<file path="config.mk">
export PLATFORM = asap7
export DESIGN_NAME = avalon_sdram_bridge_flat
export DESIGN_NICKNAME = d
export VERILOG_FILES = /design/src/rtl/avalon_sdram_bridge_if.sv /design/src/rtl/avalon_sdram_bridge.sv /design/src/flat_wrapper.sv
export SDC_FILE = /design/constraint.sdc
export NUM_CORES = 1
export LEC_CHECK = 0
export BUFFER_PORTS_ARGS = -buffer_cell BUFx2_ASAP7_75t_R
export CAP_MARGIN = 20
export CORE_MARGIN = 0.75
export CORE_UTILIZATION = 40
export CORNER = TC
export CTS_BUF_LIST = BUFx2_ASAP7_75t_R BUFx4_ASAP7_75t_R BUFx8_ASAP7_75t_R
export DETAILED_ROUTE_END_ITERATION = 7
export PLACE_DENSITY = 0.56
export SLEW_MARGIN = 40
export SYNTH_ARGS = -nofsm -noshare
export SYNTH_HDL_FRONTEND = slang
export SYNTH_SLANG_ARGS = --single-unit
</file>
<file path="constraint.sdc">
# times in ps, capacitances in fF
create_clock -name CLK -period 685 [get_ports CLK]
set_input_delay 34.25 -clock CLK [delete_from_list [all_inputs] [get_ports CLK]]
set_output_delay 34.25 -clock CLK [all_outputs]
set_load 10 [all_outputs]
</file>
<file path="src/rtl/avalon_sdram_bridge_if.sv">
// avalon_sdram_bridge_if: Avalon-MM slave side and SDRAM controller request side of the bridge.
interface avalon_sdram_bridge_if #(
    parameter int ASIZE = 22,
    parameter int DSIZE = 16
);
    logic [ASIZE-1:0]   AV_ADDRESS;
    logic               AV_READ;
    logic               AV_WRITE;
    logic [DSIZE-1:0]   AV_WRITEDATA;
    logic [DSIZE/8-1:0] AV_BYTEENABLE;
    logic [7:0]         AV_BURSTCOUNT;
    logic               AV_WAITREQUEST;
    logic [DSIZE-1:0]   AV_READDATA;
    logic               AV_READDATAVALID;
    logic [ASIZE-1:0]   ADDR;
    logic               WR;
    logic               RD;
    logic [7:0]         LENGTH;
    logic [DSIZE-1:0]   DATAIN;
    logic [DSIZE/8-1:0] DM;
    logic               IN_REQ;
    logic               OUT_VALID;
    logic [DSIZE-1:0]   DATAOUT;
    logic               DONE;
    logic               ERR;
    modport slave (
        input  AV_ADDRESS, AV_READ, AV_WRITE, AV_WRITEDATA, AV_BYTEENABLE, AV_BURSTCOUNT,
               IN_REQ, OUT_VALID, DATAOUT, DONE,
        output AV_WAITREQUEST, AV_READDATA, AV_READDATAVALID,
               ADDR, WR, RD, LENGTH, DATAIN, DM, ERR
    );
    modport master (
        output AV_ADDRESS, AV_READ, AV_WRITE, AV_WRITEDATA, AV_BYTEENABLE, AV_BURSTCOUNT,
               IN_REQ, OUT_VALID, DATAOUT, DONE,
        input  AV_WAITREQUEST, AV_READDATA, AV_READDATAVALID,
               ADDR, WR, RD, LENGTH, DATAIN, DM, ERR
    );
endinterface

</file>
<file path="src/rtl/avalon_sdram_bridge.sv">
// avalon_sdram_bridge: buffers Avalon write bursts and forwards read bursts to a level-handshake SDRAM controller.
module avalon_sdram_bridge #(
    parameter int ASIZE     = 22,
    parameter int DSIZE     = 16,
    parameter int MAX_BURST = 8,
    parameter int TIMEOUT   = 1023
) (
    input logic CLK,
    input logic RESET_N,
    avalon_sdram_bridge_if.slave bus
);
    localparam int MW = DSIZE / 8;
    localparam int PW = (MAX_BURST > 1) ? $clog2(MAX_BURST) : 1;
    localparam int TW = $clog2(TIMEOUT + 1);

    typedef enum logic [2:0] {IDLE, WCOLLECT, WISSUE, RISSUE, RDATA, RELEASE} state_t;

    state_t              state;
    logic [DSIZE+MW-1:0] slots [MAX_BURST];
    logic [7:0]          cnt, len, n_eff;
    logic [PW-1:0]       ptr, wslot;
    logic [TW-1:0]       wd;
    logic                timeout;

    assign n_eff = bus.AV_BURSTCOUNT == 8'd0 ? 8'd1 :
                   bus.AV_BURSTCOUNT > 8'(MAX_BURST) ? 8'(MAX_BURST) : bus.AV_BURSTCOUNT;
    // Read pointer saturates on the last slot; beats past the burst are masked off.
    assign ptr     = cnt >= len ? PW'(len - 8'd1) : PW'(cnt);
    assign wslot   = state == IDLE ? '0 : PW'(cnt);
    assign timeout = wd == TW'(TIMEOUT - 1);

    assign bus.DATAIN         = state == WISSUE ? slots[ptr][DSIZE+MW-1:MW] : '0;
    assign bus.DM             = state == WISSUE && cnt < len ? slots[ptr][MW-1:0] : '1;
    assign bus.AV_WAITREQUEST = !RESET_N || !(state == IDLE || state == WCOLLECT);

    always_ff @(posedge CLK)
        if (RESET_N && (state == IDLE || state == WCOLLECT) && bus.AV_WRITE)
            slots[wslot] <= {bus.AV_WRITEDATA, ~bus.AV_BYTEENABLE};

    always_ff @(posedge CLK) begin
        if (!RESET_N) begin
            state                <= IDLE;
            bus.WR               <= 1'b0;
            bus.RD               <= 1'b0;
            bus.ADDR             <= '0;
            bus.LENGTH           <= '0;
            bus.AV_READDATA      <= '0;
            bus.AV_READDATAVALID <= 1'b0;
            bus.ERR              <= 1'b0;
            cnt                  <= '0;
            len                  <= '0;
            wd                   <= '0;
        end else begin
            bus.AV_READDATAVALID <= 1'b0;
            case (state)
                IDLE: begin
                    if (bus.AV_WRITE) begin
                        bus.ADDR   <= bus.AV_ADDRESS;
                        bus.LENGTH <= n_eff;
                        len        <= n_eff;
                        cnt        <= n_eff == 8'd1 ? 8'd0 : 8'd1;
                        wd         <= '0;
                        bus.WR     <= n_eff == 8'd1;
                        state      <= n_eff == 8'd1 ? WISSUE : WCOLLECT;
                    end else if (bus.AV_READ) begin
                        bus.ADDR   <= bus.AV_ADDRESS;
                        bus.LENGTH <= n_eff;
                        len        <= n_eff;
                        cnt        <= '0;
                        wd         <= '0;
                        bus.RD     <= 1'b1;
                        state      <= RISSUE;
                    end
                end
                WCOLLECT: begin
                    if (bus.AV_WRITE) begin
                        cnt <= cnt == len - 8'd1 ? 8'd0 : cnt + 8'd1;
                        if (cnt == len - 8'd1) begin
                            wd     <= '0;
                            bus.WR <= 1'b1;
                            state  <= WISSUE;
                        end
                    end
                end
                WISSUE: begin
                    if (bus.DONE && cnt >= len) begin
                        bus.WR <= 1'b0;
                        state  <= RELEASE;
                    end else if (timeout) begin
                        bus.ERR <= 1'b1;
                        bus.WR  <= 1'b0;
                        state   <= RELEASE;
                    end else begin
                        wd <= wd + TW'(1);
                        if (bus.IN_REQ && cnt < len)
                            cnt <= cnt + 8'd1;
                    end
                end
                RISSUE: begin
                    wd    <= wd + TW'(1);
                    state <= RDATA;
                end
                RDATA: begin
                    if (bus.OUT_VALID && cnt < len) begin
                        bus.AV_READDATA      <= bus.DATAOUT;
                        bus.AV_READDATAVALID <= 1'b1;
                        cnt                  <= cnt + 8'd1;
                    end
                    if (bus.DONE && cnt >= len) begin
                        bus.RD <= 1'b0;
                        state  <= RELEASE;
                    end else if (timeout) begin
                        bus.ERR <= 1'b1;
                        bus.RD  <= 1'b0;
                        state   <= RELEASE;
                    end else
                        wd <= wd + TW'(1);
                end
                RELEASE: if (!bus.DONE) state <= IDLE;
                default: state <= IDLE;
            endcase
        end
    end
endmodule

</file>
<file path="src/flat_wrapper.sv">
// flat-port wrapper written by rule: the top's interface ports become plain ports
module avalon_sdram_bridge_flat 
#(
    parameter int ASIZE     = 22,
    parameter int DSIZE     = 16,
    parameter int MAX_BURST = 8,
    parameter int TIMEOUT   = 1023
)
  (CLK, RESET_N, bus_AV_ADDRESS, bus_AV_READ, bus_AV_WRITE, bus_AV_WRITEDATA, bus_AV_BYTEENABLE, bus_AV_BURSTCOUNT, bus_IN_REQ, bus_OUT_VALID, bus_DATAOUT, bus_DONE, bus_AV_WAITREQUEST, bus_AV_READDATA, bus_AV_READDATAVALID, bus_ADDR, bus_WR, bus_RD, bus_LENGTH, bus_DATAIN, bus_DM, bus_ERR);
  avalon_sdram_bridge_if #(.ASIZE(ASIZE), .DSIZE(DSIZE)) bus_i ();
  input logic CLK;
  input logic RESET_N;
  input wire logic [$bits(bus_i.AV_ADDRESS)-1:0] bus_AV_ADDRESS;
  input wire logic [$bits(bus_i.AV_READ)-1:0] bus_AV_READ;
  input wire logic [$bits(bus_i.AV_WRITE)-1:0] bus_AV_WRITE;
  input wire logic [$bits(bus_i.AV_WRITEDATA)-1:0] bus_AV_WRITEDATA;
  input wire logic [$bits(bus_i.AV_BYTEENABLE)-1:0] bus_AV_BYTEENABLE;
  input wire logic [$bits(bus_i.AV_BURSTCOUNT)-1:0] bus_AV_BURSTCOUNT;
  input wire logic [$bits(bus_i.IN_REQ)-1:0] bus_IN_REQ;
  input wire logic [$bits(bus_i.OUT_VALID)-1:0] bus_OUT_VALID;
  input wire logic [$bits(bus_i.DATAOUT)-1:0] bus_DATAOUT;
  input wire logic [$bits(bus_i.DONE)-1:0] bus_DONE;
  output wire logic [$bits(bus_i.AV_WAITREQUEST)-1:0] bus_AV_WAITREQUEST;
  output wire logic [$bits(bus_i.AV_READDATA)-1:0] bus_AV_READDATA;
  output wire logic [$bits(bus_i.AV_READDATAVALID)-1:0] bus_AV_READDATAVALID;
  output wire logic [$bits(bus_i.ADDR)-1:0] bus_ADDR;
  output wire logic [$bits(bus_i.WR)-1:0] bus_WR;
  output wire logic [$bits(bus_i.RD)-1:0] bus_RD;
  output wire logic [$bits(bus_i.LENGTH)-1:0] bus_LENGTH;
  output wire logic [$bits(bus_i.DATAIN)-1:0] bus_DATAIN;
  output wire logic [$bits(bus_i.DM)-1:0] bus_DM;
  output wire logic [$bits(bus_i.ERR)-1:0] bus_ERR;
  assign bus_i.AV_ADDRESS = bus_AV_ADDRESS;
  assign bus_i.AV_READ = bus_AV_READ;
  assign bus_i.AV_WRITE = bus_AV_WRITE;
  assign bus_i.AV_WRITEDATA = bus_AV_WRITEDATA;
  assign bus_i.AV_BYTEENABLE = bus_AV_BYTEENABLE;
  assign bus_i.AV_BURSTCOUNT = bus_AV_BURSTCOUNT;
  assign bus_i.IN_REQ = bus_IN_REQ;
  assign bus_i.OUT_VALID = bus_OUT_VALID;
  assign bus_i.DATAOUT = bus_DATAOUT;
  assign bus_i.DONE = bus_DONE;
  assign bus_AV_WAITREQUEST = bus_i.AV_WAITREQUEST;
  assign bus_AV_READDATA = bus_i.AV_READDATA;
  assign bus_AV_READDATAVALID = bus_i.AV_READDATAVALID;
  assign bus_ADDR = bus_i.ADDR;
  assign bus_WR = bus_i.WR;
  assign bus_RD = bus_i.RD;
  assign bus_LENGTH = bus_i.LENGTH;
  assign bus_DATAIN = bus_i.DATAIN;
  assign bus_DM = bus_i.DM;
  assign bus_ERR = bus_i.ERR;
  avalon_sdram_bridge #(.ASIZE(ASIZE), .DSIZE(DSIZE), .MAX_BURST(MAX_BURST), .TIMEOUT(TIMEOUT)) u_core (.CLK(CLK), .RESET_N(RESET_N), .bus(bus_i));
endmodule
</file>
Word level (Yosys, flattened, before mapping)
Memories as Yosys holds them, arrays and structs flattened.
Index checks and enable logic that the tools add are counted.
{"block": "classes", "n_eq_ne": 24, "n_addsub": 3, "bitwise_logic": 2, "n_mux": 48, "order_cmp": 3, "reduce_logical": 27}
{"op": "8-bit two-way mux", "n": 12}
{"op": "10-bit two-way mux", "n": 6}
{"op": "22-bit two-way mux", "n": 2}
{"op": "10-bit case mux with 4 select lines", "n": 1}
{"op": "8-bit case mux with 4 select lines", "n": 1}
{"op": "3-bit two-way mux", "n": 9}
{"op": "2-bit inequality test, second input constant", "n": 11}
{"op": "16-bit two-way mux", "n": 1}
{"op": "3-bit case mux with 5 select lines", "n": 1}
{"op": "1-bit two-way mux", "n": 11}
{"op": "10-bit by 1-bit adder with 10-bit output, second input constant", "n": 1}
{"op": "10-bit == test, second input constant", "n": 1}
{"op": "5-bit AND reduction", "n": 2}
{"op": "8-bit by 1-bit adder with 8-bit output, second input constant", "n": 1}
{"op": "8-bit by 1-bit == test with 1-bit output, second input constant", "n": 1}
{"op": "8-bit == test", "n": 1}
{"op": "8-bit greater-or-equal comparator", "n": 1}
{"op": "8-bit by 4-bit greater-than comparator with 1-bit output, second input constant", "n": 1}
{"op": "8-bit zero test", "n": 1}
{"op": "8-bit < comparator", "n": 1}
{"op": "4-bit nonzero test", "n": 2}
{"op": "8-bit by 1-bit subtractor with 8-bit output, second input constant", "n": 1}
{"op": "7-bit AND reduction", "n": 1}
{"op": "3-bit by 2-bit == test with 1-bit output, second input constant", "n": 2}
{"op": "22 further kinds", "n": 35}
{"block": "totals", "in_bits": 71, "ramBits": 144, "word_cells": 118, "output_inout_bits": 69, "regBits": 71, "mem_count": 1}
{"name": "u_core.slots", "words": 8, "word_bits": 18, "read_ports": 1, "rd_ports_with_merged_regs": 0, "wr": 1, "line": "avalon_sdram_bridge.sv:19", "rtl": "logic [DSIZE+MW-1:0] slots [MAX_BURST];"}

Logic depth before layout (Yosys ltp)
Gate-level depths: netlist of run 1.
{"block": "depth", "depth_word": 7, "mapped_depth": 11, "depth_no_buf": 8}

Worst setup path after synthesis of run 1
OpenSTA, ideal clock, no wires.
{"block": "synth_path", "kind": "register to output", "startpoint": "register u_core.bus.LENGTH[3] (netlist name)", "endpoint": "output bus_DM[1]", "t_arrival_ps": 413.6, "path_stages_with_launch": 9, "t_required_ps": 650.8, "path_slack_ps": 237.1, "path_buffers": 2, "cell_sequence": "DFFHQNx1 > INVx1 > OA21x2 > OAI21x1 > OR3x1 > BUFx2 > BUFx2 > OA211x2 > OR5x1"}
{"item": "to (decl)", "line": "flat_wrapper.sv:31", "rtl": "output wire logic [$bits(bus_i.DM)-1:0] bus_DM;"}

Final worst setup path of run 1
{"block": "layout_path", "startpoint": "register u_core.cnt[0]", "endpoint": "output bus_DATAIN[9]"}
{"block": "layout_between", "elab_chain_cells": 4}
{"item": "from (decl)", "line": "avalon_sdram_bridge.sv:20", "rtl": "logic [7:0] cnt, len, n_eff;"}
{"item": "from (signal assigned)", "line": "avalon_sdram_bridge.sv:61", "rtl": "cnt <= n_eff == 8'd1 ? 8'd0 : 8'd1;"}
{"item": "from (signal assigned)", "line": "avalon_sdram_bridge.sv:77", "rtl": "cnt <= cnt == len - 8'd1 ? 8'd0 : cnt + 8'd1;"}
{"item": "from (signal assigned)", "line": "avalon_sdram_bridge.sv:96", "rtl": "cnt <= cnt + 8'd1;"}
{"item": "8-bit greater-or-equal comparator", "line": "avalon_sdram_bridge.sv:28", "rtl": "assign ptr = cnt >= len ? PW'(len - 8'd1) : PW'(cnt);"}
{"item": "3-bit two-way mux (*)", "line": "avalon_sdram_bridge.sv:28"}
{"item": "memory 8 x 18 bit (*)"}
{"item": "16-bit two-way mux (*)", "line": "avalon_sdram_bridge.sv:32", "rtl": "assign bus.DATAIN = state == WISSUE ? slots[ptr][DSIZE+MW-1:MW] : '0;"}
{"item": "to (decl)", "line": "flat_wrapper.sv:30", "rtl": "output wire logic [$bits(bus_i.DATAIN)-1:0] bus_DATAIN;"}
Every way passes the cells marked *; elsewhere a longest branch is shown, timed or not.

==> flow_metrics.py, run 1 <==
metrics = {
    "run_status": {
        "status": "completed",
    },
    "sta": {
        "skew_ps": 7.04,
        "final-max-slew-violation-count": 0,
        "worstMarginPinSlew_ps": 172,
        "finalSetupViolCount": 0,
        "min_period_ps": 635,
        "final.setup.tns_ps": 0,
        "rsz0062_at_grt": "false",
        "post-route-period-util": 0.927,
        "final-hold-violation-count": 0,
        "relSlewSlack": 0.463,
        "clock.fmax_mhz": 1570,
    },
    "setup_path": {
        "cp-start-kind": "flip-flop",
        "worstSetupStartpoint": "u_core.cnt[0]$_SDFFE_PN0P_",
        "criticalPathCategory": "reg2out",
        "crit_buf_inv": 2,
        "path_delay_family": "compound AO/OA/AOI/OAI gates",
        "crit_chain": "OA211x2, OR3x2, AO21x2, BUFx3, AND3x1, AO21x1, AO221x1, AOI21x1, BUFx2",
        "crit_slowest_cell": "DFFHQNx1",
        "path_depth": 9,
        "worstPathArrival_ps": 601,
        "reg2reg_depth": 8,
        "crit-reg2reg-launch": "u_core.cnt[1]$_SDFFE_PN0P_",
        "cp.required_ps": 651,
        "crit_path_max_incr_delay_ps": 89,
        "cp_max_fo": 40,
        "endpoint_kind": "output pin",
    },
    "final_layout": {
        "final_cell_mix": "315 x BUFx2, 211 x DFFHQNx1, 162 x AO21x1, 103 x NAND2x1, 103 x NOR2x1",
        "final_common_cell": "BUFx2",
        "layout-drive-gt1-share": 0.384,
        "nets": 1494,
        "area_growth_pct": 19.2,
        "n_antenna_cell": 0,
    },
    "detailed_routing": {
        "remaining_drc_errors": 0,
        "via_per_inst": 7.16,
        "wl_um": 3430,
        "ant_nets": 0,
        "firstDrtPassIters": 6,
        "num_vias": 11300,
        "first_iter_violations": 270,
        "post_drt_wl_per_cell_um": 2.16,
    },
    "logic_synthesis": {
        "synth_xor_area_frac": 0.00761,
        "yosys.area_share.simple": 0.222,
        "syn_area_um2": 147,
        "synth_comb_area_leader": "compound AO/OA/AOI/OAI gates",
        "synth_ff_type": "DFFHQNx1",
        "synthArstFlopShare": 0,
        "ys_seq_elements": 211,
        "yosys_warnings": 1,
        "synth_fa_ha_area_frac": 0.000890,
        "ys_seq_area_frac": 0.417,
        "syn_avg_cell_area_um2": 0.127,
        "syn_inst": 1161,
        "yosys.cell_types.count": 38,
        "synth-compound-area-share": 0.277,
    },
    "clocking": {
        "cts_tree": "done",
        "numCtsBuffers": 27,
        "cts.sinks": 211,
        "cts_setup_buffers": 0,
        "cts_root_buffer": "BUFx4",
        "clock_path_buffers": 3,
        "cts_hold_buf": 165,
        "cts.repair.resized": 0,
        "path_clk_slew_ps": 15,
        "cts_htree_levels": 1,
        "clkLatencyLatePin_ps": 98,
    },
    "global_route": {
        "grtUsagem4": 0.0285,
        "grt_overflow": 0,
        "use_m3": 0.183,
        "use_m2": 0.233,
        "grt_start_max_net_pins": 68,
        "groute.usage.overall": 0.0944,
        "grt_pass1_vias": 10400,
        "grt_pass1_wl_um": 5360,
        "grt-busiest-layer": "M2",
    },
    "worst_hold_path": {
        "hp-class": "in2reg",
        "holdPathStages": 4,
        "hold_start": "bus_AV_BURSTCOUNT[3]",
    },
    "power_and_ir_drop": {
        "power.leakage_nw": 161,
        "vdd_drop_max_v": 0.00200,
        "power.total_mw": 1.53,
        "powerDensity_mw_per_mm2": 8720,
    },
    "floorplanning": {
        "design.portCount": 140,
        "die_y_um": 20.7,
        "fp.dieW_um": 20.7,
        "die_area_um2": 429,
        "fp.coreArea_um2": 362,
        "rows": 70,
        "initial_core_util": 0.407,
    },
    "place": {
        "routabilityCongestion": 0.557,
        "port-buffer-count": 135,
        "hpwl_um": 2100,
    },
    "flow_run": {
        "drv_cap": 0,
    },
}
==> layer usage <==
layer  vias up  wire length, um
M7           -                0
M6           0                0
M5           0               64
M4          72              325
M3         590             1570
M2        6136             1470
M1        4541                -
==> synth_stat cells, types with 2 or more instances <==
library cell | number | area [um^2]
AOI21x1 | 25 | 2.92
INVx1 | 88 | 3.85
OR3x1 | 19 | 1.66
AO22x1 | 2 | 0.262
OA21x2 | 95 | 9.70
AND2x2 | 16 | 1.40
OR2x2 | 5 | 0.437
XNOR2x2 | 6 | 0.962
NAND2x1 | 103 | 9.01
AO21x2 | 2 | 0.204
AO32x1 | 7 | 0.816
AND3x1 | 88 | 7.70
DFFHQNx1 | 211 | 61.5
OR4x1 | 4 | 0.408
OR5x1 | 4 | 0.467
NOR2x1 | 103 | 9.01
AND4x1 | 18 | 1.84
BUFx3 | 6 | 0.525
AO21x1 | 162 | 14.2
AO221x1 | 35 | 5.10
OA211x2 | 47 | 5.48
BUFx2 | 89 | 6.49
AND5x1 | 3 | 0.350
AOI211x1 | 4 | 0.700
OAI21x1 | 6 | 0.700
==> through the flow <==
stage                     cells  utilization  hold slack (ps)  setup WS [ps]  cell area (um^2)
after floorplan            1164            -             42.5            237               148
after global placement     1360        0.430             64.7            164               156
after detailed placement   1362        0.431             64.8            161               156
after CTS                  1576        0.483            0.130           55.0               175
after global routing       1583        0.485            0.203           29.8               176
final                      1583        0.485             4.44           50.1               176
==> worst register-to-register path, stage delays in order, from the launching register on <==
cell      delay [ps]
DFFHQNx1          88
INVx1             45
AO21x1            40
AOI21x1           16
AND5x1            45
AOI21x1           18
AO221x1           68
OA211x2           52
OA211x2           38
==> kinds of logic after synthesis <==
group | after synthesis
AO/OA/AOI/OAI | 389
XOR/XNOR | 7
adder cells (fa/ha/maj) | 1
buffers and inverters | 186
flip-flops | 211
other | 1
AND/OR/NAND/NOR | 366
==> cell type report <==
class                      instances  area (um^2)
multi-input combinational        763         74.8
sequential                       211         61.5
timing repair buffer             326         24.4
tie                                4        0.175
inverter                          90         3.98
tap                              140         4.08
fill                            1852          187
clock buffer                      44         6.46
clock inverter                     5        0.321
==> final timing paths <==
check	end	slack, ps
setup / recovery	bus_DATAIN[9]	50
hold reg to reg	u_core.slots[1][15]$_DFFE_PP_	66
setup reg to reg	u_core.wd[2]$_SDFFE_PN0P_	270
hold / removal	u_core.bus.LENGTH[3]$_SDFFE_PN0P_	4
==> flip-flops by register name (all words and copies together), names as in the netlist, 3 cells and up <==
| register | count |
|---|---|
| u_core.slots | 144 |
| u_core.bus.ADDR | 22 |
| u_core.bus.AV_READDATA | 16 |
| u_core.wd | 10 |
| u_core.cnt | 8 |
| u_core.bus.LENGTH | 4 |
| u_core.state | 3 |
==> where the power goes <==
group	leakage (nW)	internal (mW)	switching [mW]	total [mW]
sequential	46.3	0.507	0.0605	0.568
combinational	106	0.288	0.369	0.657
clock	8.75	0.176	0.133	0.308
No activity file was read; power rests on OpenSTA's default activity.
==> run 2, diff against run 1 <==
Settings changed: GPL_TIMING_DRIVEN set to 0.
Clock period 685 ps to 700 ps, I/O delays scaled along.
==> flow_metrics.py, run 2 (synthesis results as in run 1) <==
metrics = {
    "run_status": {
        "status": "completed",
    },
    "floorplanning": {
        "initial_core_util": 0.407,
        "die_area_um2": 429,
        "design.portCount": 140,
        "rows": 70,
        "fp.coreArea_um2": 362,
        "die_y_um": 20.7,
        "fp.dieW_um": 20.7,
    },
    "detailed_routing": {
        "dr_wl_m3_um": 1690,
        "wl_m4_um": 347,
        "via_per_inst": 7.06,
        "num_vias": 11700,
        "remaining_drc_errors": 0,
        "drt-m2-wl_um": 1630,
        "ant_nets": 0,
        "post_drt_wl_per_cell_um": 2.25,
        "firstDrtPassIters": 4,
        "first_iter_violations": 275,
        "wl_um": 3730,
    },
    "place": {
        "hpwl_um": 2620,
        "routabilityCongestion": 0.589,
        "placed_cell_area_um2": 161,
        "dp.cells": 1437,
        "place_ws_ps": 239,
        "port-buffer-count": 133,
    },
    "setup_path": {
        "endpoint_kind": "output pin",
        "rr_endpoint": "u_core.bus.AV_READDATA[7]$_SDFFE_PN0P_",
        "crit_path_max_incr_delay_ps": 73,
        "crit_buf_inv": 3,
        "crit_chain": "INVx3, OA211x2, OR3x2, AO21x2, NAND2x1, AND2x2, BUFx2, AO221x1, AOI21x1, BUFx2",
        "worstPathArrival_ps": 535,
        "criticalPathCategory": "reg2out",
        "reg2reg_depth": 10,
        "path_delay_family": "compound AO/OA/AOI/OAI gates",
        "r2r_slack_ps": 300,
        "critPathCapture": "bus_DATAIN[9]",
        "cp_max_fo": 10,
        "crit_slowest_cell": "DFFHQNx1",
        "path_depth": 10,
        "cp.required_ps": 665,
        "cp-start-kind": "flip-flop",
        "crit-reg2reg-launch": "u_core.cnt[6]$_SDFFE_PN0P_",
        "timing.critical_path.mode_cell": "BUFx2",
        "worstSetupStartpoint": "u_core.bus.LENGTH[0]$_SDFFE_PN0P_",
    },
    "flow_run": {
        "drv_cap": 0,
    },
    "clocking": {
        "path_clk_slew_ps": 15,
        "clkLatencyLatePin_ps": 101,
        "cts.repair.resized": 0,
        "cts_htree_levels": 1,
        "cts_hold_buf": 166,
        "clock_path_buffers": 3,
        "cts_root_buffer": "BUFx4",
        "cts.sinks": 211,
        "numCtsBuffers": 27,
        "cts_tree": "done",
        "cts_setup_buffers": 0,
    },
    "final_layout": {
        "layout-drive-gt1-share": 0.414,
        "largest_register_ffs": 144,
        "multiInputGateArea_um2": 74.8,
        "final_cell_mix": "409 x BUFx2, 211 x DFFHQNx1, 162 x AO21x1, 103 x NAND2x1, 103 x NOR2x1",
        "top_register": "u_core.slots",
        "area_growth_pct": 22.2,
        "nets": 1570,
        "fillers": 1938,
        "regArea_um2": 61.5,
        "final_common_cell": "BUFx2",
        "postLayoutCellArea_um2": 180,
        "fin_cells": 1657,
        "n_antenna_cell": 0,
        "largestRegisters": "u_core.slots: 144 flops, u_core.bus.ADDR: 22 flops, u_core.bus.AV_READDATA: 16 flops",
    },
    "global_route": {
        "grt_pass1_vias": 11000,
        "grt_overflow": 0,
        "grt_start_max_net_pins": 14,
        "groute.usage.overall": 0.103,
        "grt_pass1_wl_um": 5720,
    },
    "power_and_ir_drop": {
        "seqPwrFrac": 0.364,
        "powerDensity_mw_per_mm2": 8360,
        "vdd_drop_max_v": 0.00218,
        "power.switching_mw": 0.560,
        "clock_power_share": 0.189,
        "power_frac_comb": 0.447,
        "power.leakage_nw": 167,
        "swShare": 0.372,
        "intPower_mw": 0.945,
    },
    "sta": {
        "setup_slack_ps": 130,
        "skew_ps": 8.53,
        "rsz0062_at_grt": "false",
        "final-max-slew-violation-count": 0,
        "relSlewSlack": 0.786,
        "post-route-period-util": 0.815,
        "worstMarginPinSlew_ps": 68.5,
        "min_period_ps": 570,
        "clock.fmax_mhz": 1750,
        "final-hold-violation-count": 0,
        "finalSetupViolCount": 0,
        "final.setup.tns_ps": 0,
    },
    "worst_hold_path": {
        "hp-class": "in2reg",
    },
}
-- run 2: cell count changes in the layout (fill, tap and decap cells not counted) --
cell,before,now
BUFx3,17,6
BUFx12,1,0
BUFx10,1,0
INVx2,5,3
INVx3,1,2
BUFx6f,1,0
BUFx2,315,409
BUFx8,31,26
-- run 2: worst min-delay path by stage --
stage                                       startpoint  depth (start not counted)                                end
final                             bus_AV_BURSTCOUNT[0]                          6  u_core.bus.LENGTH[0]$_SDFFE_PN0P_
after global routing                           RESET_N                          4          u_core.wd[5]$_SDFFE_PN0P_
after CTS                         bus_AV_WRITEDATA[15]                          4      u_core.slots[5][17]$_DFFE_PP_
after detailed placement  u_core.slots[1][2]$_DFFE_PP_                          2       u_core.slots[1][2]$_DFFE_PP_
after global placement    u_core.slots[1][7]$_DFFE_PP_                          2       u_core.slots[1][7]$_DFFE_PP_
after floorplan                    bus_AV_WRITEDATA[0]                          1       u_core.slots[0][2]$_DFFE_PP_
-- run 2: layer usage --
layer | GRT usage | share of wire
M7 | 0 | 0
M6 | 0 | 0
M5 | 0.0136 | 0.017
M4 | 0.0300 | 0.093
M3 | 0.198 | 0.45
M2 | 0.259 | 0.44
-- run 2: final cells by class --
type / instances / area share
well taps: 140 / 0.0227
tie cells: 4 / 0.000971
clock inverters: 4 / 0.00154
clock buffers: 43 / 0.0326
repair buffers: 306 / 0.124
plain buffers: 96 / 0.0396
flip-flops and latches: 211 / 0.342
multi-input cells: 763 / 0.415
inverters: 90 / 0.0221
-- run 2: power by group through the flow --
| stage | clock network (mW) | registers, mW | logic (mW) |
|---|---|---|---|
| 2_1_floorplan | 0 | 0.554 | 0.541 |
| 6_report | 0.284 | 0.549 | 0.673 |
| 5_1_grt | 0.300 | 0.552 | 0.702 |
| 3_5_place_dp | 0 | 0.560 | 0.641 |
| 4_1_cts | 0.287 | 0.548 | 0.672 |
| 3_3_place_gp | 0 | 0.560 | 0.642 |
-- run 2: worst register-to-register path, stage delays in order (launching register included) --
cell,delay (ps)
DFFHQNx1,70
AND4x1,48
OA21x2,30
OA21x2,35
NAND2x2,22
OR3x1,38
BUFx2,31
BUFx2,43
NAND2x1,20
OA211x2,28
BUFx2,18
-- run 2: stage by stage --
stage | util | hold WS, ps | power, mW
4_1_cts | 0.496 | 0.106 | 1.51
2_1_floorplan | - | 43.2 | 1.10
5_1_grt | 0.497 | 0.159 | 1.55
6_report | 0.497 | 3.85 | 1.51
3_5_place_dp | 0.445 | 64.8 | 1.20
3_3_place_gp | 0.445 | 64.6 | 1.20
==> run 3, diff against run 2 <==
Settings changed: ABC_AREA set to 1.
Clock period 700 ps to 582 ps, I/O delays scaled along.
==> flow_metrics.py, run 3 <==
metrics = {
    "run_status": {
        "status": "completed",
    },
    "sta": {
        "rsz0062_at_grt": "false",
        "final-hold-violation-count": 0,
        "clock.fmax_mhz": 1900,
        "final.setup.tns_ps": 0,
        "final-max-slew-violation-count": 0,
        "relSlewSlack": 0.741,
        "min_period_ps": 526,
        "post-route-period-util": 0.903,
        "skew_ps": 7.13,
        "finalSetupViolCount": 0,
        "worstMarginPinSlew_ps": 83.0,
    },
    "final_layout": {
        "largest_register_ffs": 144,
        "fin_util": 0.495,
        "nets": 1935,
        "largestRegisters": "u_core.slots: 144 flops, u_core.bus.ADDR: 22 flops, u_core.bus.AV_READDATA: 16 flops",
        "layout-drive-gt1-share": 0.348,
        "top_register": "u_core.slots",
        "fillers": 2343,
        "n_antenna_cell": 0,
        "final_common_cell": "BUFx2",
        "final_cell_mix": "435 x BUFx2, 230 x INVx1, 211 x DFFHQNx1, 192 x OAI21x1, 188 x NOR2x1",
        "area_growth_pct": 22.6,
    },
    "setup_path": {
        "reg2reg_depth": 9,
        "path_depth": 13,
        "criticalPathCategory": "reg2out",
        "r2r_slack_ps": 213,
        "crit_slowest_cell": "DFFHQNx1",
        "worstPathArrival_ps": 497,
        "crit_chain": "BUFx2, NAND2x1, OAI21x1, NOR2x2, NOR2x1, NOR2x1, BUFx6f, BUFx4f, OAI21x1, AOI21x1, OAI21x1, AOI21x1, BUFx2",
        "rr_endpoint": "u_core.slots[1][16]$_DFFE_PP_",
        "crit-reg2reg-launch": "u_core.state[1]$_SDFFE_PN0P_",
        "crit_buf_inv": 4,
        "cp_max_fo": 10,
        "cp.required_ps": 553,
        "endpoint_kind": "output pin",
        "timing.critical_path.mode_cell": "OAI21x1",
        "path_delay_family": "buffers and inverters",
        "crit_path_max_incr_delay_ps": 57,
        "cp-start-kind": "flip-flop",
    },
    "place": {
        "routabilityCongestion": 0.555,
        "hpwl_um": 3000,
        "port-buffer-count": 132,
    },
    "floorplanning": {
        "rows": 77,
        "fp.dieW_um": 22.4,
        "die_y_um": 22.4,
        "die_area_um2": 504,
        "initial_core_util": 0.404,
        "design.portCount": 140,
        "fp.coreArea_um2": 434,
    },
    "detailed_routing": {
        "post_drt_wl_per_cell_um": 2.06,
        "remaining_drc_errors": 0,
        "first_iter_violations": 159,
        "ant_nets": 0,
        "wl_um": 4200,
        "drt-m2-wl_um": 1710,
        "firstDrtPassIters": 4,
        "via_per_inst": 6.54,
        "num_vias": 13300,
        "wl_m4_um": 229,
        "dr_wl_m3_um": 2160,
    },
    "worst_hold_path": {
        "worstHoldEndpoint": "u_core.slots[0][1]$_DFFE_PP_",
        "holdPathStages": 5,
        "hp-class": "in2reg",
        "hold_start": "bus_AV_BYTEENABLE[1]",
    },
    "logic_synthesis": {
        "synth.area.top_cells": "DFFHQNx1 35%, OAI21x1 13%, NOR2x1 9.4%",
        "synth_xor_area_frac": 0.0138,
        "yosys.cell_types.count": 33,
        "yosysMostFrequentCell": "INVx1",
        "synthTopCellsByCount": "230 x INVx1, 211 x DFFHQNx1, 192 x OAI21x1, 188 x NOR2x1, 163 x AO21x1",
        "yosys_warnings": 1,
        "ys_seq_elements": 211,
        "synth_ff_type": "DFFHQNx1",
        "synth.largest_area_cell": "DFFHQNx1",
        "synth-compound-area-share": 0.332,
        "syn_avg_cell_area_um2": 0.120,
        "syn_area_um2": 175,
        "synth_comb_area_leader": "compound AO/OA/AOI/OAI gates",
        "syn_inst": 1458,
        "synth.top_cell.area_share": 0.351,
        "ys_seq_area_frac": 0.351,
        "yosys.area_share.simple": 0.185,
        "synth_fa_ha_area_frac": 0,
        "synthArstFlopShare": 0,
    },
    "power_and_ir_drop": {
        "powerDensity_mw_per_mm2": 10900,
        "power.total_mw": 2.35,
        "power.leakage_nw": 199,
        "vdd_drop_max_v": 0.00398,
    },
    "clocking": {
        "numCtsBuffers": 28,
        "cts.sinks": 211,
        "cts.repair.resized": 0,
        "cts_setup_buffers": 0,
        "clock_path_buffers": 3,
        "clkLatencyLatePin_ps": 101,
        "cts_htree_levels": 1,
        "cts_tree": "done",
        "cts_root_buffer": "BUFx4",
        "path_clk_slew_ps": 15,
    },
    "global_route": {
        "grt_start_max_net_pins": 14,
        "grt_overflow": 0,
        "groute.usage.overall": 0.101,
        "grt_pass1_vias": 12800,
        "grt_pass1_wl_um": 6550,
    },
    "flow_run": {
        "drv_cap": 0,
    },
}
-- run 3: stage by stage --
step | cells | hold slack [ps] | setup slack (ps) | area [um^2]
detailed placement | 1747 | 56.7 | 166 | 190
finish | 2040 | 7.48 | 56.4 | 215
floorplan | 1461 | 37.3 | 204 | 176
global route | 2040 | 0.899 | 31.7 | 215
global placement | 1747 | 56.4 | 166 | 190
CTS | 2035 | 0.641 | 53.8 | 215
-- run 3: metal layers --
| metal | up-vias | share of wire | global-route usage |
|---|---|---|---|
| M1 | 5480 | - | - |
| M2 | 7208 | 0.41 | 0.228 |
| M3 | 519 | 0.51 | 0.221 |
| M4 | 125 | 0.054 | 0.0187 |
| M5 | 0 | 0.023 | 0.0187 |
| M6 | 0 | 0 | 0 |
| M7 | - | 0 | 0 |
-- run 3: cells by family after synthesis --
| group | Yosys count |
|---|---|
| flops | 211 |
| other cells | 1 |
| compound gates | 547 |
| buf+inv | 345 |
| simple gates | 339 |
| xor+xnor | 15 |
-- run 3: worst max-delay path by stage --
stage,end,start,slack [ps]
global placement,bus_DATAIN[1],u_core.cnt[1]$_SDFFE_PN0P_,166
CTS,bus_DATAIN[4],u_core.cnt[0]$_SDFFE_PN0P_,54
finish,bus_DATAIN[4],u_core.cnt[0]$_SDFFE_PN0P_,56
floorplan,bus_DATAIN[10],u_core.bus.LENGTH[0]$_SDFFE_PN0P_,204
global route,bus_DATAIN[4],u_core.cnt[0]$_SDFFE_PN0P_,32
detailed placement,bus_DATAIN[1],u_core.cnt[1]$_SDFFE_PN0P_,166
-- run 3: final cells by class --
class / instances / area [um^2] / area share
timing repair buffer: 373 / 27.2 / 0.126
inverter: 243 / 10.9 / 0.0508
tie: 4 / 0.175 / 0.000814
tap: 154 / 4.49 / 0.0209
sequential: 211 / 61.5 / 0.286
clock buffer: 51 / 7.68 / 0.0357
buffer: 102 / 9.77 / 0.0454
clock inverter: 1 / 0.0875 / 0.000407
multi-input combinational: 901 / 93.2 / 0.433
-- run 3: tightest hold or removal path, stage by stage --
cell and delay (ps):
BUFx2 14, BUFx2 16, BUFx2 28, NOR2x1 16, AO21x1 19
-- run 3: power by group --
part	internal, mW	total [mW]	switching, mW
clock	0.245	0.409	0.164
sequential	0.604	0.636	0.0322
combinational	0.445	1.30	0.858
total	1.29	2.35	1.05
-- run 3: repair_timing --
action,CTS,global route
hold buffers,236,5
endpoints found under the hold margin,141,5
setup endpoints to repair,0,0
